## config.mk

```make
export PLATFORM = ihp-sg13g2
export DESIGN_NAME = mod_barrett_u_precompute_32b
export DESIGN_NICKNAME = d
export VERILOG_FILES = /design/src/rtl/mod_barrett_u_precompute_32b_pkg.sv /design/src/rtl/mod_barrett_u_div_step.sv /design/src/rtl/mod_barrett_u_precompute_32b.sv
export SDC_FILE = /design/constraint.sdc
export NUM_CORES = 1
export LEC_CHECK = 0
export ABC_AREA = 1
export BUFFER_PORTS_ARGS = -buffer_cell sg13g2_buf_2
export CAP_MARGIN = 20
export CORE_ASPECT_RATIO = 1.25
export CORE_MARGIN = 24
export CORE_UTILIZATION = 60
export DETAILED_ROUTE_END_ITERATION = 16
export PLACE_DENSITY = 0.84
export SYNTH_ARGS = -nofsm -noshare
export SYNTH_HDL_FRONTEND = slang
export SYNTH_SLANG_ARGS = --single-unit
export TNS_END_PERCENT = 20
```

## constraint.sdc

```tcl
create_clock -name iClk -period 5.2 [get_ports iClk]
set_input_delay 0.78 -clock iClk [delete_from_list [all_inputs] [get_ports iClk]]
set_output_delay 0.78 -clock iClk [all_outputs]
set_load 0.005 [all_outputs]
```

## src/rtl/mod_barrett_u_precompute_32b_pkg.sv

```systemverilog
`default_nettype none
// ============================================================================
// Module   : mod_barrett_u_precompute_32b_pkg
// Purpose  : Shared widths, iteration count and FSM encoding for the Barrett
//            U = floor(2^64 / M) precompute engine.
// Ports    : none (package)
// Revision : 1.0 - initial release
// ============================================================================
package mod_barrett_u_precompute_32b_pkg;

  localparam int MOD_W  = 32;  // modulus width
  localparam int U_W    = 64;  // Barrett constant width
  localparam int REM_W  = 33;  // remainder width (one guard bit over M)
  localparam int ITER_N = 65;  // dividend 2^64 has 65 bits
  localparam int CNT_W  = 7;   // holds ITER_N

  localparam logic [CNT_W-1:0] ITER_LOAD = CNT_W'(ITER_N);

  typedef enum logic [1:0] {
    IDLE = 2'd0,
    RUN  = 2'd1,
    DONE = 2'd2
  } state_e;

endpackage : mod_barrett_u_precompute_32b_pkg
`default_nettype wire

```

## src/rtl/mod_barrett_u_div_step.sv

```systemverilog
`default_nettype none
// ============================================================================
// Module   : mod_barrett_u_div_step
// Purpose  : One radix-2 restoring-division step. Shifts the next dividend
//            bit into the remainder and conditionally subtracts the modulus.
// Ports    : i_rem   [32:0] current remainder R (R < M)
//            i_dbit         next dividend bit, MSB first
//            i_mod   [31:0] modulus M
//            o_rem   [32:0] updated remainder
//            o_qbit         quotient bit produced by this step
// Revision : 1.0 - initial release
// ============================================================================
module mod_barrett_u_div_step
  import mod_barrett_u_precompute_32b_pkg::*;
(
  input  logic [REM_W-1:0] i_rem,
  input  logic             i_dbit,
  input  logic [MOD_W-1:0] i_mod,
  output logic [REM_W-1:0] o_rem,
  output logic             o_qbit
);

  logic [REM_W-1:0] w_shift;
  logic [REM_W-1:0] w_mod_ext;
  logic [REM_W-1:0] w_diff;

  always_comb begin
    // R < M keeps the top remainder bit zero, so a plain shift cannot overflow.
    w_shift   = (i_rem << 1) | {{(REM_W-1){1'b0}}, i_dbit};
    w_mod_ext = {1'b0, i_mod};
    w_diff    = w_shift - w_mod_ext;
    o_qbit    = (w_shift >= w_mod_ext);
    o_rem     = o_qbit ? w_diff : w_shift;
  end

endmodule : mod_barrett_u_div_step
`default_nettype wire

```

## src/rtl/mod_barrett_u_precompute_32b.sv

```systemverilog
`default_nettype none
// ============================================================================
// Module   : mod_barrett_u_precompute_32b
// Purpose  : Sequential precompute of the Barrett constant
//            U = floor(2^64 / M) mod 2^64, one quotient bit per enabled cycle.
// Ports    : iClk, iRstN (async, active-low), iEn (clock enable),
//            iClr (sync clear, beats iEn), iStart, iMod[31:0] (modulus),
//            oBusy, oDone (1-cycle pulse), oErr, oU[63:0] (result).
// Config   : BARRETT_U_MODCHECK_EN - when defined, a modulus with bit 31
//            clear is rejected (oErr=1, oU=0) one cycle after acceptance.
//            When undefined, every modulus is divided and oErr is tied to 0.
// Revision : 1.0 - initial release
// ============================================================================
module mod_barrett_u_precompute_32b
  import mod_barrett_u_precompute_32b_pkg::*;
(
  input  logic             iClk,
  input  logic             iRstN,
  input  logic             iEn,
  input  logic             iClr,
  input  logic             iStart,
  input  logic [MOD_W-1:0] iMod,
  output logic             oBusy,
  output logic             oDone,
  output logic             oErr,
  output logic [U_W-1:0]   oU
);

  state_e             state_q, state_d;
  logic [CNT_W-1:0]   cnt_q,   cnt_d;
  logic [REM_W-1:0]   rem_q,   rem_d;
  logic [U_W:0]       quo_q,   quo_d;
  logic [MOD_W-1:0]   mod_q,   mod_d;
  logic [U_W-1:0]     u_q,     u_d;
  logic               busy_q,  busy_d;
  logic               done_q,  done_d;

  logic               step_dbit;
  logic [REM_W-1:0]   step_rem;
  logic               step_qbit;
  logic [U_W:0]       quo_shift;
  logic               mod_bad;

  // 2^64 as a dividend is a single 1 followed by 64 zeros.
  assign step_dbit = (cnt_q == ITER_LOAD);

  mod_barrett_u_div_step u_step (
    .i_rem  (rem_q),
    .i_dbit (step_dbit),
    .i_mod  (mod_q),
    .o_rem  (step_rem),
    .o_qbit (step_qbit)
  );

  // Bit 64 of the quotient is shifted out of the top and never reaches oU.
  assign quo_shift = (quo_q << 1) | {{U_W{1'b0}}, step_qbit};

`ifdef BARRETT_U_MODCHECK_EN
  logic err_q, err_d;
  assign mod_bad = ~mod_q[MOD_W-1];
  assign oErr    = err_q;
`else
  assign mod_bad = 1'b0;
  assign oErr    = 1'b0;
`endif

  always_comb begin
    state_d = state_q;
    cnt_d   = cnt_q;
    rem_d   = rem_q;
    quo_d   = quo_q;
    mod_d   = mod_q;
    u_d     = u_q;
    busy_d  = busy_q;
    done_d  = done_q;
`ifdef BARRETT_U_MODCHECK_EN
    err_d   = err_q;
`endif

    if (iClr) begin
      state_d = IDLE;
      cnt_d   = '0;
      rem_d   = '0;
      quo_d   = '0;
      mod_d   = '0;
      u_d     = '0;
      busy_d  = 1'b0;
      done_d  = 1'b0;
`ifdef BARRETT_U_MODCHECK_EN
      err_d   = 1'b0;
`endif
    end else if (iEn) begin
      case (state_q)
        IDLE: begin
          if (iStart) begin
            mod_d   = iMod;
            rem_d   = '0;
            quo_d   = '0;
            cnt_d   = ITER_LOAD;
            busy_d  = 1'b1;
            state_d = RUN;
`ifdef BARRETT_U_MODCHECK_EN
            err_d   = 1'b0;
`endif
          end
        end

        RUN: begin
          if (mod_bad) begin
            // Rejected modulus: finish on the first iteration with a zero result.
            u_d     = '0;
            busy_d  = 1'b0;
            done_d  = 1'b1;
            state_d = DONE;
`ifdef BARRETT_U_MODCHECK_EN
            err_d   = 1'b1;
`endif
          end else begin
            rem_d = step_rem;
            quo_d = quo_shift;
            cnt_d = cnt_q - 1'b1;
            if (cnt_q == CNT_W'(1)) begin
              u_d     = quo_shift[U_W-1:0];
              busy_d  = 1'b0;
              done_d  = 1'b1;
              state_d = DONE;
            end
          end
        end

        DONE: begin
          done_d  = 1'b0;
          state_d = IDLE;
        end

        default: begin
          state_d = IDLE;
          busy_d  = 1'b0;
          done_d  = 1'b0;
        end
      endcase
    end
  end

  always_ff @(posedge iClk or negedge iRstN) begin
    if (!iRstN) begin
      state_q <= IDLE;
      cnt_q   <= '0;
      rem_q   <= '0;
      quo_q   <= '0;
      mod_q   <= '0;
      u_q     <= '0;
      busy_q  <= 1'b0;
      done_q  <= 1'b0;
    end else begin
      state_q <= state_d;
      cnt_q   <= cnt_d;
      rem_q   <= rem_d;
      quo_q   <= quo_d;
      mod_q   <= mod_d;
      u_q     <= u_d;
      busy_q  <= busy_d;
      done_q  <= done_d;
    end
  end

`ifdef BARRETT_U_MODCHECK_EN
  always_ff @(posedge iClk or negedge iRstN) begin
    if (!iRstN) begin
      err_q <= 1'b0;
    end else begin
      err_q <= err_d;
    end
  end
`endif

  assign oBusy = busy_q;
  assign oDone = done_q;
  assign oU    = u_q;

endmodule : mod_barrett_u_precompute_32b
`default_nettype wire
```

==> results by group, run 1 <==
Placement
  • Placed cell areas: 19,000 µm²
  • GP Congestion: 0.537
  • Placed cells: 1,327
  • Buffers on Ports: 102
  • DP Wirelength: 23.4 mm

STA
  • Slew Viols, Final: 0
  • Hold Vio Cnt, Final: 0
  • Unrepaired setup endpoints after global routing: false
  • Worst rel slew slack: 0.859
  • Setup_tns: 0 ns
  • Fmax: 307 MHz
  • Max Clock Skew: 0.00606 ns
  • Max-fanout violation count: 0
  • Worst-margin pin slew: 0.353 ns
  • Period utilization: 0.626
  • Final setup viols: 0
  • Minimum clock period after layout: 3.25 ns

Drt
  • Initial DRC count: 334
  • Metal3 wire length: 13.4 mm
  • Post-route DRC: 0
  • Wire length on Metal4: 738 µm
  • Metal2 WL: 16.6 mm
  • Vias per inst: 5.71
  • Detail Route Antenna Nets: 0
  • Post-DR wirelength/cell: 22.6 µm
  • DR top layer: Metal4
  • First drt pass iteration count: 5
  • Via count: 7,774
  • WL final: 30.7 mm

Worst setup path
  • Crit-path max FO: 8
  • Largest delay share family, worst path: simple AND/OR/NAND/NOR gates
  • Setup crit end kind: register
  • FF-to-FF Start: cnt_q[0]$_DFFE_PN0P_
  • Highest-delay cell along the critical path: dfrbpq_1
  • Critical Path Start Type: register
  • R2R setup slack: 1.95 ns
  • Arrival time at the worst endpoint: 3.42 ns
  • Capture point of the worst reg-to-reg path: rem_q[9]$_DFFE_PN0P_
  • Critical path required time: 5.36 ns
  • Worst stage delay on the critical path: 0.21 ns
  • CP most frequent cell: nand2_2
  • WS Path Type: reg2reg
  • WP buf/inv: 4
  • Reg2Reg Depth: 39

Global routing
  • Remaining Overflow, GRT: 0
  • Total track usage: 0.0827
  • Largest net degree at the start of global routing: 9
  • Vias in the first global route: 7,815
  • Initial antenna violation count: 0
  • First-pass GRT wire length: 49.6 mm

Synthesis
  • Ys Warns: 1
  • Mapped Cells: 1,181
  • Synth area leader: dfrbpq_1
  • Mapped Area: 17,900 µm²
  • Largest family of logic cells by synthesized area: simple AND/OR/NAND/NOR gates
  • Post-synthesis compound-gate area fraction: 0.139
  • Distinct cells, synth: 28
  • Primary FF master, synth: dfrbpq_1
  • Top cell type's share of synthesized area: 0.552
  • Seq cells post-synth: 202
  • Area contributors post-synth: dfrbpq_1, o21ai_1, nand2_1
  • Xor-xnor portion of the synthesized cell area: 0.0267
  • Post-synthesis mux area share: 0
  • Mean Syn Cell Area: 15.2 µm²
  • Syn_nets: 1,218
  • Count leader, synth: nand2_1
  • Synth cell count leaders: nand2_1, o21ai_1, dfrbpq_1, inv_1, nor2_1
  • Fraction of the mapped netlist area in simple logic gates: 0.197
  • Seq/Total Area, Yosys: 0.552

Min path
  • HP Start: oU[61]$_DFFE_PN0P_
  • Hold Crit Class: reg2reg
  • Worst Hold Depth: 2
  • Hold endpoint: oU[61]$_DFFE_PN0P_

Die
  • Initial core utilization: 0.614
  • Die width: 203 µm
  • Row cnt: 50
  • Die area: 48,900 µm²
  • Tapcell Cnt: 0
  • Placeable Area: 29,200 µm²
  • Io pins: 104
  • Die Height: 241 µm

Clock network
  • Clock Latency Late Sink: 0.30 ns
  • Num CTS Buffers: 31
  • TritonCTS sink count: 202
  • Reg clk slew, reported paths: 0.03 ns
  • CTS Hold Bufs: 0
  • Post-CTS Setup Inserts: 0
  • CTS H-tree lvls: 2
  • CTS tree: done
  • # resized after CTS: 0
  • Clock Root Buffer: buf_8
  • Worst-case clock buffer depth: 3

Finish
  • Fin cells: 1,361
  • NumNets Final: 1,397
  • Area Overhead vs Synth: 14.1%
  • Fraction of layout cells with a size suffix above 1: 0.129
  • Final core occ: 0.700
  • Fin area: 20,400 µm²
  • ANT cells: 0

Status
  • Status: completed

Job
  • Maxcap violations: 0

Pwr
  • Leakage: 688 nW
  • Total power: 4.29 mW
  • Peak VDD IR: 0.00458 V
  • P per Cell Area: 210 nW/µm²
per-stage QoR:
| step | hold WS (ns) | setup WS [ns] |
|---|---|---|
| after floorplan | 0.268 | 2.76 |
| after detailed placement | 0.280 | 1.98 |
| final | 0.286 | 1.95 |
| after global placement | 0.277 | 2.12 |
| after CTS | 0.289 | 1.99 |
| after global routing | 0.300 | 1.65 |
worst max path at each step:
stage,from,end,slack (ns),depth (start not counted)
6_report,cnt_q[0]$_DFFE_PN0P_,rem_q[9]$_DFFE_PN0P_,1.95,39
5_1_grt,cnt_q[0]$_DFFE_PN0P_,rem_q[7]$_DFFE_PN0P_,1.65,39
4_1_cts,cnt_q[0]$_DFFE_PN0P_,rem_q[9]$_DFFE_PN0P_,1.99,39
3_5_place_dp,cnt_q[0]$_DFFE_PN0P_,rem_q[8]$_DFFE_PN0P_,1.98,39
3_3_place_gp,cnt_q[0]$_DFFE_PN0P_,rem_q[8]$_DFFE_PN0P_,2.12,39
2_1_floorplan,cnt_q[0]$_DFFE_PN0P_,rem_q[24]$_DFFE_PN0P_,2.76,37
logic make-up (layout without fill, tap and decap cells):
| family | count (synthesis) | count (layout) |
|---|---|---|
| AOI/OAI and AO/OA | 271 | 271 |
| xor gates and xnor gates | 33 | 33 |
| buffers and inverters | 230 | 410 |
| DFF | 202 | 202 |
| other | 1 | 1 |
| and+or+nand+nor | 444 | 444 |
placed cells by master (no fill, tap or decap), types with 12 or more instances in the layout:
cell / count
buf_2: 102
nand2b_1: 37
dfrbpq_1: 202
a21oi_1: 51
o21ai_1: 211
buf_16: 29
xnor2_1: 26
nand2_2: 31
nor2_1: 71
inv_1: 172
nor2b_1: 12
buf_1: 96
nand3_1: 22
nand2_1: 249
worst reg2reg max path: cells and delay by family, from the launching register on:
kind,cells,stage delay [ns]
AND/OR/NAND/NOR,34,2.17
flip-flops,1,0.21
AO/OA/AOI/OAI,1,0.04
buffers and inverters,4,0.71
power breakdown:
part | internal, mW | switching, mW
clock network | 0.875 | 0.436
logic | 0.313 | 0.475
registers | 2.17 | 0.0212
sequential cells by signal (all words and copies together), names as in the netlist:
register,flops
oDone,1
oU,64
oBusy,1
state_q,2
rem_q,32
mod_q,32
cnt_q,7
quo_q,63
metal layers:
layer   up-vias  track usage
Metal1     4238            -
Metal5        -            0
Metal2     3377        0.213
Metal3      159        0.127
Metal4        0     0.000542
layout make-up:
type	count	area (µm²)
Fill cell	1320	8770
Sequential cell	202	9900
Inverter	178	987
Clock buffer	34	1430
Timing Repair Buffer	198	1620
Tie cell	1	7.26
Multi-Input combinational cell	748	6500
Power figures use the tool's default switching activity.
==> inputs of run 2 (changes only) <==
ABC_AREA = 0   (was 1)
CORE_UTILIZATION = 53   (was 60)
PLACE_DENSITY = 0.78   (was 0.84)
clock period = 2.75 ns   (was 5.2 ns; I/O delays follow)
==> run 2 against run 1 <==
Sequential cell count is the same; via count grew 12%; clock skew grew 0.0051 ns; clock power grew 91%; first-iteration DRC count grew 58%; global-route usage shrank 0.088 points; area after synthesis grew 4.5%; register-to-register slack lost 1.8 ns; synthesized cell count grew 2.6%; critical endpoint is now rem_q[24]$_DFFE_PN0P_; largest power group unchanged; highest routed layer is now Metal5.
==> results by group, run 2 <==
Min path
  • Worst Hold Depth: 3 (+1)
  • Hold endpoint: mod_q[3]$_DFFE_PN0P_
  • Hold Crit Class: in2reg
  • HP Start: iMod[3]

Die
  • Placeable Area: 34,300 µm² (+17%)
  • Tapcell Cnt: 0 (unchanged)
  • Io pins: 104 (unchanged)
  • Die area: 55,800 µm² (+14%)
  • Row cnt: 54 (+8.0%)
  • Initial core utilization: 0.546 (-0.0673)
  • Die width: 216 µm (+6.7%)
  • Die Height: 258 µm (+7.0%)

Finish
  • ANT cells: 0 (unchanged)
  • Fin cells: 1,385 (+1.8%)
  • Sequential standard cell area: 9900 µm² (unchanged)
  • Max reg flops: 64 (unchanged)
  • Area Overhead vs Synth: 13.6%
  • Fraction of layout cells with a size suffix above 1: 0.110 (-0.0196)
  • Filler cell count: 1,768 (+34%)
  • Commonest cells after routing, fill and taps aside: nand2_1, dfrbpq_1, a21oi_1, buf_1, buf_2
  • Fin area: 21,300 µm² (+4.1%)
  • Commonest non-fill, non-tap cell in the layout: nand2_1
  • Multi-input gate area: 7540 µm² (+16%)
  • NumNets Final: 1,421 (+1.7%)

Clock network
  • CTS tree: done
  • Clock Root Buffer: buf_8
  • Num CTS Buffers: 31 (unchanged)
  • # resized after CTS: 0 (unchanged)
  • Clock Latency Late Sink: 0.30 ns (about the same)
  • CTS Hold Bufs: 0 (unchanged)
  • Reg clk slew, reported paths: 0.03 ns (about the same)
  • Worst-case clock buffer depth: 3 (unchanged)
  • TritonCTS sink count: 202 (unchanged)
  • CTS H-tree lvls: 2 (unchanged)
  • Post-CTS Setup Inserts: 0 (unchanged)

Synthesis
  • Syn_nets: 1,249 (+2.5%)
  • Top cell type's share of synthesized area: 0.528 (-0.0238)
  • Area contributors post-synth: dfrbpq_1, nand2_1, a21oi_1
  • Seq/Total Area, Yosys: 0.528 (-0.0238)
  • Mapped Cells: 1,212 (+2.6%)
  • Count leader, synth: nand2_1
  • Mapped Area: 18,700 µm² (+4.5%)
  • Distinct cells, synth: 36 (+29%)
  • Seq cells post-synth: 202 (unchanged)
  • Ys Warns: 1 (unchanged)
  • Synth cell count leaders: nand2_1, dfrbpq_1, a21oi_1, inv_1, buf_1
  • Synth area leader: dfrbpq_1
  • Mean Syn Cell Area: 15.5 µm² (+1.8%)
  • Primary FF master, synth: dfrbpq_1

Status
  • Status: completed

Worst setup path
  • FF-to-FF Start: cnt_q[0]$_DFFE_PN0P_
  • Reg2Reg Depth: 13 (-67%)
  • Highest-delay cell along the critical path: o21ai_1
  • Arrival time at the worst endpoint: 2.76 ns (-0.66 ns)
  • Worst stage delay on the critical path: 0.31 ns (+0.10 ns)
  • Capture point of the worst reg-to-reg path: rem_q[24]$_DFFE_PN0P_
  • R2R setup slack: 0.16 ns (-1.79 ns)
  • Critical Path Start Type: register
  • Crit-path max FO: 6 (-2)
  • Critical path required time: 2.92 ns (-2.44 ns)
  • WS Path Type: reg2reg
  • CP most frequent cell: o21ai_1
  • CP Cell Sequence: nor2b_2 -> nand4_1 -> a221oi_1 -> o21ai_1 -> o21ai_1 -> a22oi_1 -> nor3_2 -> o21ai_1 -> a221oi_1 -> and3_1 -> o21ai_1 -> xnor2_1 -> o21ai_1
  • Setup crit end kind: register

STA
  • Worst rel slew slack: 0.837 (-0.0217)
  • Final setup viols: 0 (unchanged)
  • Worst-margin pin slew: 0.408 ns (+0.0545 ns)
  • Setup_tns: 0 ns (unchanged)
  • Slew Viols, Final: 0 (unchanged)
  • Max-fanout violation count: 0 (unchanged)
  • Fmax: 386 MHz (+26%)
  • Max Clock Skew: 0.0112 ns (+0.00510 ns)
  • Minimum clock period after layout: 2.59 ns (-0.662 ns)
  • Period utilization: 0.942 (+0.316)
  • Hold Vio Cnt, Final: 0 (unchanged)

Job
  • Maxcap violations: 0 (unchanged)

Placement
  • Placed cell areas: 19,800 µm² (+4.4%)
  • GP Congestion: 0.487 (-9.5%)
  • Placed cells: 1,350 (+1.7%)
  • Buffers on Ports: 102 (unchanged)
  • DP Wirelength: 27.1 mm (+16%)

Global routing
  • Largest net degree at the start of global routing: 9 (unchanged)
  • First-pass GRT wire length: 55.6 mm (+12%)
  • Initial antenna violation count: 0 (unchanged)
  • Vias in the first global route: 8,582 (+9.8%)
  • Remaining Overflow, GRT: 0 (unchanged)
  • Total track usage: 0.0818 (-0.000883)

Pwr
  • P per Cell Area: 335 nW/µm² (+60%)
  • Peak VDD IR: 0.00443 V (-3.5%)
  • Switching Share: 0.171 (-0.0459)
  • Leakage: 933 nW (+36%)
  • Switching power: 1.22 mW (+31%)
  • Internal power: 5.91 mW (+76%)
  • Clk pwr share: 0.351 (+0.045)
  • Combinational share of power: 0.080 (-0.103)
  • Total power: 7.13 mW (+66%)
  • Register share of total power: 0.569 (+0.058)

Drt
  • Via count: 8,680 (+12%)
  • Post-DR wirelength/cell: 25.3 µm (+12%)
  • WL final: 35.0 mm (+14%)
  • Metal2 WL: 19.3 mm (+16%)
  • Wire length on Metal4: 1.19 mm (+62%)
  • Metal3 wire length: 14.6 mm (+9.0%)
  • Initial DRC count: 529 (+58%)
  • Detail Route Antenna Nets: 0 (unchanged)
  • First drt pass iteration count: 4 (-1)
  • Post-route DRC: 0 (unchanged)
  • Vias per inst: 6.27 (+9.7%)
==> run 2: changes by cell type in the layout (fill, tap and decap cells not counted), sizes merged, moves of 11 or more <==
cell / before / now
o21ai: 211 / 75
inv: 178 / 94
a21oi: 51 / 127
a22oi: 2 / 67
buf: 232 / 265
xor2: 7 / 35
nor2: 72 / 48
nor2b: 12 / 32
a221oi: 1 / 14
or2: 0 / 11
==> run 2: cells by family (layout without fill, tap and decap cells) <==
logic type | Yosys count | count (layout) | share of synthesized area
XOR/XNOR | 64 | 64 | 0.0496
other | 1 | 1 | 0.000387
AO/OA/AOI/OAI | 287 | 287 | 0.150
flip-flops | 202 | 202 | 0.528
multiplexers | 1 | 1 | 0.000969
AND/OR/NAND/NOR | 471 | 471 | 0.202
buffers and inverters | 186 | 359 | 0.0688
==> run 2: area by class of cell <==
| cell class | instances | area share |
|---|---|---|
| clock buffer | 34 | 0.0673 |
| multi-input combinational | 823 | 0.354 |
| inverter | 94 | 0.0241 |
| sequential | 202 | 0.465 |
| timing repair buffer | 231 | 0.0889 |
| tie | 1 | 0.000341 |
==> run 2: how the worst max path moves through the flow <==
stage                               startpoint                     to  cells past startpoint
after floorplan           cnt_q[0]$_DFFE_PN0P_  rem_q[28]$_DFFE_PN0P_                     15
after global routing      cnt_q[0]$_DFFE_PN0P_  rem_q[22]$_DFFE_PN0P_                     15
after CTS                 cnt_q[0]$_DFFE_PN0P_  rem_q[24]$_DFFE_PN0P_                     13
final                     cnt_q[0]$_DFFE_PN0P_  rem_q[24]$_DFFE_PN0P_                     13
after global placement    cnt_q[0]$_DFFE_PN0P_  rem_q[28]$_DFFE_PN0P_                     13
after detailed placement  cnt_q[0]$_DFFE_PN0P_  rem_q[25]$_DFFE_PN0P_                     13
==> run 2: stage by stage <==
step / setup slack (ns) / util / hold slack, ns
floorplan: 0.588 / - / 0.267
detailed placement: 0.238 / 0.579 / 0.285
CTS: 0.249 / 0.620 / 0.265
global placement: 0.358 / 0.579 / 0.282
global route: -0.0125 / 0.621 / 0.257
finish: 0.160 / 0.621 / 0.283
==> run 2: worst max-delay path, delay by kind of cell (launching register included) <==
kind | cells | cell delay (ns)
DFF | 1 | 0.22
AOI/OAI and AO/OA | 8 | 1.45
xor gates and xnor gates | 1 | 0.10
and+or+nand+nor | 4 | 0.69
==> run 2: routing by layer <==
metal | share of wire | GRT usage
Metal3 | 0.42 | 0.119
Metal5 | 0.00034 | 0
Metal4 | 0.034 | 0
Metal2 | 0.55 | 0.220
==> run 2: power groups by stage <==
| stage | clock network, mW | registers (mW) | logic [mW] |
|---|---|---|---|
| 3_3_place_gp | 0 | 4.09 | 0.546 |
| 2_1_floorplan | 0 | 4.08 | 0.418 |
| 3_5_place_dp | 0 | 4.09 | 0.560 |
| 6_report | 2.50 | 4.06 | 0.569 |
| 4_1_cts | 2.52 | 4.06 | 0.564 |
| 5_1_grt | 2.62 | 4.06 | 0.627 |
==> inputs of run 3 (changes only) <==
CORE_ASPECT_RATIO = unset   (was 1.25)
GPL_TIMING_DRIVEN = 0   (was unset)
==> run 3 against run 2 <==
Final area grew 2.5%; setup slack gained 0.099 ns; non-clock buffer count grew 61; worst hold slack lost 0.0027 ns; critical path type unchanged; largest cell class unchanged; largest power group unchanged.
==> results by group, run 3 (synthesized netlist as in run 2, its figures left out) <==
Status
  • Status: completed

STA
  • Setup_tns: 0 ns (unchanged)
  • Max-fanout violation count: 0 (unchanged)
  • Hold Vio Cnt, Final: 0 (unchanged)
  • Fin worst setup slack: 0.259 ns (+0.0993 ns)
  • Worst-margin pin slew: 0.696 ns (+0.289 ns)
  • Unrepaired setup endpoints after global routing: false
  • Worst hold margin: 0.281 ns (-0.00271 ns)
  • Worst rel slew slack: 0.722 (-0.115)
  • Max Clock Skew: 0.0124 ns (+0.00124 ns)
  • Final setup viols: 0 (unchanged)
  • Slew Viols, Final: 0 (unchanged)
  • Minimum clock period after layout: 2.49 ns (-0.0993 ns)
  • Fmax: 401 MHz (+4.0%)
  • Period utilization: 0.906 (-0.0361)

Die
  • Tapcell Cnt: 0 (unchanged)
  • Die width: 236 µm (+9.2%)
  • Placeable Area: 34,800 µm² (+1.4%)
  • Io pins: 104 (unchanged)
  • Initial core utilization: 0.539 (-0.00739)
  • Die area: 55,700 µm² (-0.20%)
  • Die Height: 236 µm (-8.6%)
  • Row cnt: 49 (-9.3%)

Global routing
  • Total track usage: 0.0895 (+0.00771)
  • Remaining Overflow, GRT: 0 (unchanged)
  • Vias in the first global route: 9,101 (+6.0%)
  • First-pass GRT wire length: 59.5 mm (+7.1%)
  • Initial antenna violation count: 0 (unchanged)
  • Largest net degree at the start of global routing: 9 (unchanged)

Clock network
  • Num CTS Buffers: 31 (unchanged)
  • Clock Latency Late Sink: 0.30 ns (about the same)
  • CTS Hold Bufs: 0 (unchanged)
  • Clock Root Buffer: buf_8
  • CTS H-tree lvls: 2 (unchanged)
  • CTS tree: done
  • Worst-case clock buffer depth: 3 (unchanged)
  • TritonCTS sink count: 202 (unchanged)
  • Reg clk slew, reported paths: 0.03 ns (about the same)

Worst setup path
  • Capture point of the worst reg-to-reg path: rem_q[24]$_DFFE_PN0P_
  • Crit-path max FO: 8 (+2)
  • Setup crit end kind: register
  • Arrival time at the worst endpoint: 2.65 ns (-0.11 ns)
  • CP most frequent cell: o21ai_1
  • Critical path required time: 2.91 ns (about the same)
  • WS Path Type: reg2reg
  • Largest delay share family, worst path: compound AO/OA/AOI/OAI gates
  • Critical Path Start Type: register
  • Worst stage delay on the critical path: 0.23 ns (-0.08 ns)
  • WP buf/inv: 5 (+5)
  • Reg2Reg Depth: 18 (+5)
  • FF-to-FF Start: cnt_q[0]$_DFFE_PN0P_
  • CP Cell Sequence: nor2b_2 -> nand4_1 -> a221oi_1 -> buf_2 -> o21ai_1 -> buf_4 -> a21oi_2 -> or4_1 -> a22oi_1 -> nand2b_1 -> o21ai_1 -> a21o_1 -> buf_8 -> buf_4 -> buf_2 -> o21ai_1 -> xnor2_1 -> o21ai_1
  • R2R setup slack: 0.26 ns (+0.10 ns)
  • Highest-delay cell along the critical path: dfrbpq_1

Finish
  • Commonest non-fill, non-tap cell in the layout: nand2_1
  • Fin cells: 1,446 (+4.4%)
  • Filler cell count: 1,731 (-2.1%)
  • ANT cells: 0 (unchanged)
  • Max reg flops: 64 (unchanged)
  • Commonest cells after routing, fill and taps aside: nand2_1, dfrbpq_1, buf_1, a21oi_1, buf_2
  • NumNets Final: 1,482 (+4.3%)
  • Area Overhead vs Synth: 16.4%
  • Fraction of layout cells with a size suffix above 1: 0.111 (+0.00159)

Placement
  • Buffers on Ports: 101 (-0.98%)
  • Dpl ws: -0.0774 ns (-0.315 ns)
  • DP Wirelength: 29.6 mm (+9.2%)
  • GP Congestion: 0.501 (+2.9%)
  • Placed cells: 1,410 (+4.4%)

Drt
  • Vias per inst: 6.24 (-0.43%)
  • WL final: 37.9 mm (+8.2%)
  • Post-route DRC: 0 (unchanged)
  • Detail Route Antenna Nets: 0 (unchanged)
  • Initial DRC count: 577 (+9.1%)
  • Via count: 9,023 (+4.0%)
  • First drt pass iteration count: 5 (+1)
  • Post-DR wirelength/cell: 26.2 µm (+3.6%)

Pwr
  • Leakage: 941 nW (+0.94%)
  • P per Cell Area: 329 nW/µm² (-1.7%)
  • Total power: 7.18 mW (+0.75%)
  • Peak VDD IR: 0.00918 V (+110%)

Job
  • Maxcap violations: 0 (unchanged)

Min path
  • HP Start: iMod[21]
  • Hold Crit Class: in2reg
  • Worst Hold Depth: 3 (unchanged)
  • Hold endpoint: mod_q[21]$_DFFE_PN0P_
-- run 3: changes by cell type in the layout (fill, tap and decap cells not counted) --
| cell | previous run | this run |
|---|---|---|
| a21oi_1 | 127 | 126 |
| a21oi_2 | 0 | 1 |
| buf_4 | 0 | 7 |
| buf_8 | 6 | 7 |
| buf_1 | 120 | 171 |
| dlygate4sd2_1 | 0 | 2 |
-- run 3: per-stage QoR --
stage | cell area [µm²] | utilization
after floorplan | 18700 | -
after global routing | 21800 | 0.628
final | 21800 | 0.628
after global placement | 19700 | 0.565
after detailed placement | 20400 | 0.586
after CTS | 21800 | 0.627
-- run 3: how the worst max path moves through the flow --
stage | startpoint | endpoint | slack, ns | cells past startpoint
after detailed placement | cnt_q[0]$_DFFE_PN0P_ | rem_q[16]$_DFFE_PN0P_ | -0.08 | 17
after floorplan | cnt_q[0]$_DFFE_PN0P_ | rem_q[28]$_DFFE_PN0P_ | 0.59 | 15
after CTS | cnt_q[0]$_DFFE_PN0P_ | rem_q[16]$_DFFE_PN0P_ | 0.03 | 17
after global placement | iRstN | mod_q[6]$_DFFE_PN0P_ | -0.33 | 1
after global routing | cnt_q[0]$_DFFE_PN0P_ | rem_q[24]$_DFFE_PN0P_ | 0.05 | 18
final | cnt_q[0]$_DFFE_PN0P_ | rem_q[24]$_DFFE_PN0P_ | 0.26 | 18
-- run 3: report_power, final --
part           internal (mW)  switching [mW]
Combinational          0.254           0.372
Sequential              4.03          0.0205
Clock                   1.66           0.855
-- run 3: what timing repair did --
item                       4_1_cts  5_1_grt
setup buffers                    1        1
gates resized for setup          0        4
pin swaps                        1        3
gates cloned                     0        0
hold endpoints to repair         0        0
setup endpoints to repair       22       24
-- run 3: layer usage --
metal	track usage	wire (µm)
Metal2	0.225	20400
Metal3	0.136	15900
Metal4	0.00622	1560
Metal5	0	0
-- run 3: cell type report --
cell class	instances	area (µm²)	share of cell area
buffer	92	775	0.0355
clock buffer	34	1430	0.0657
inverter	94	513	0.0235
multi-input combinational	823	7550	0.346
sequential	202	9900	0.454
tie	1	7.26	0.000333
timing repair buffer	200	1640	0.0753
-- run 3: worst reg2reg max path, stage by stage, from the launching register on --
cell	delay, ns
dfrbpq_1	0.23
nor2b_2	0.15
nand4_1	0.18
a221oi_1	0.19
buf_2	0.12
o21ai_1	0.07
buf_4	0.10
a21oi_2	0.10
or4_1	0.15
a22oi_1	0.08
nand2b_1	0.15
o21ai_1	0.07
a21o_1	0.13
buf_8	0.09
buf_4	0.10
buf_2	0.15
o21ai_1	0.09
xnor2_1	0.11
o21ai_1	0.10
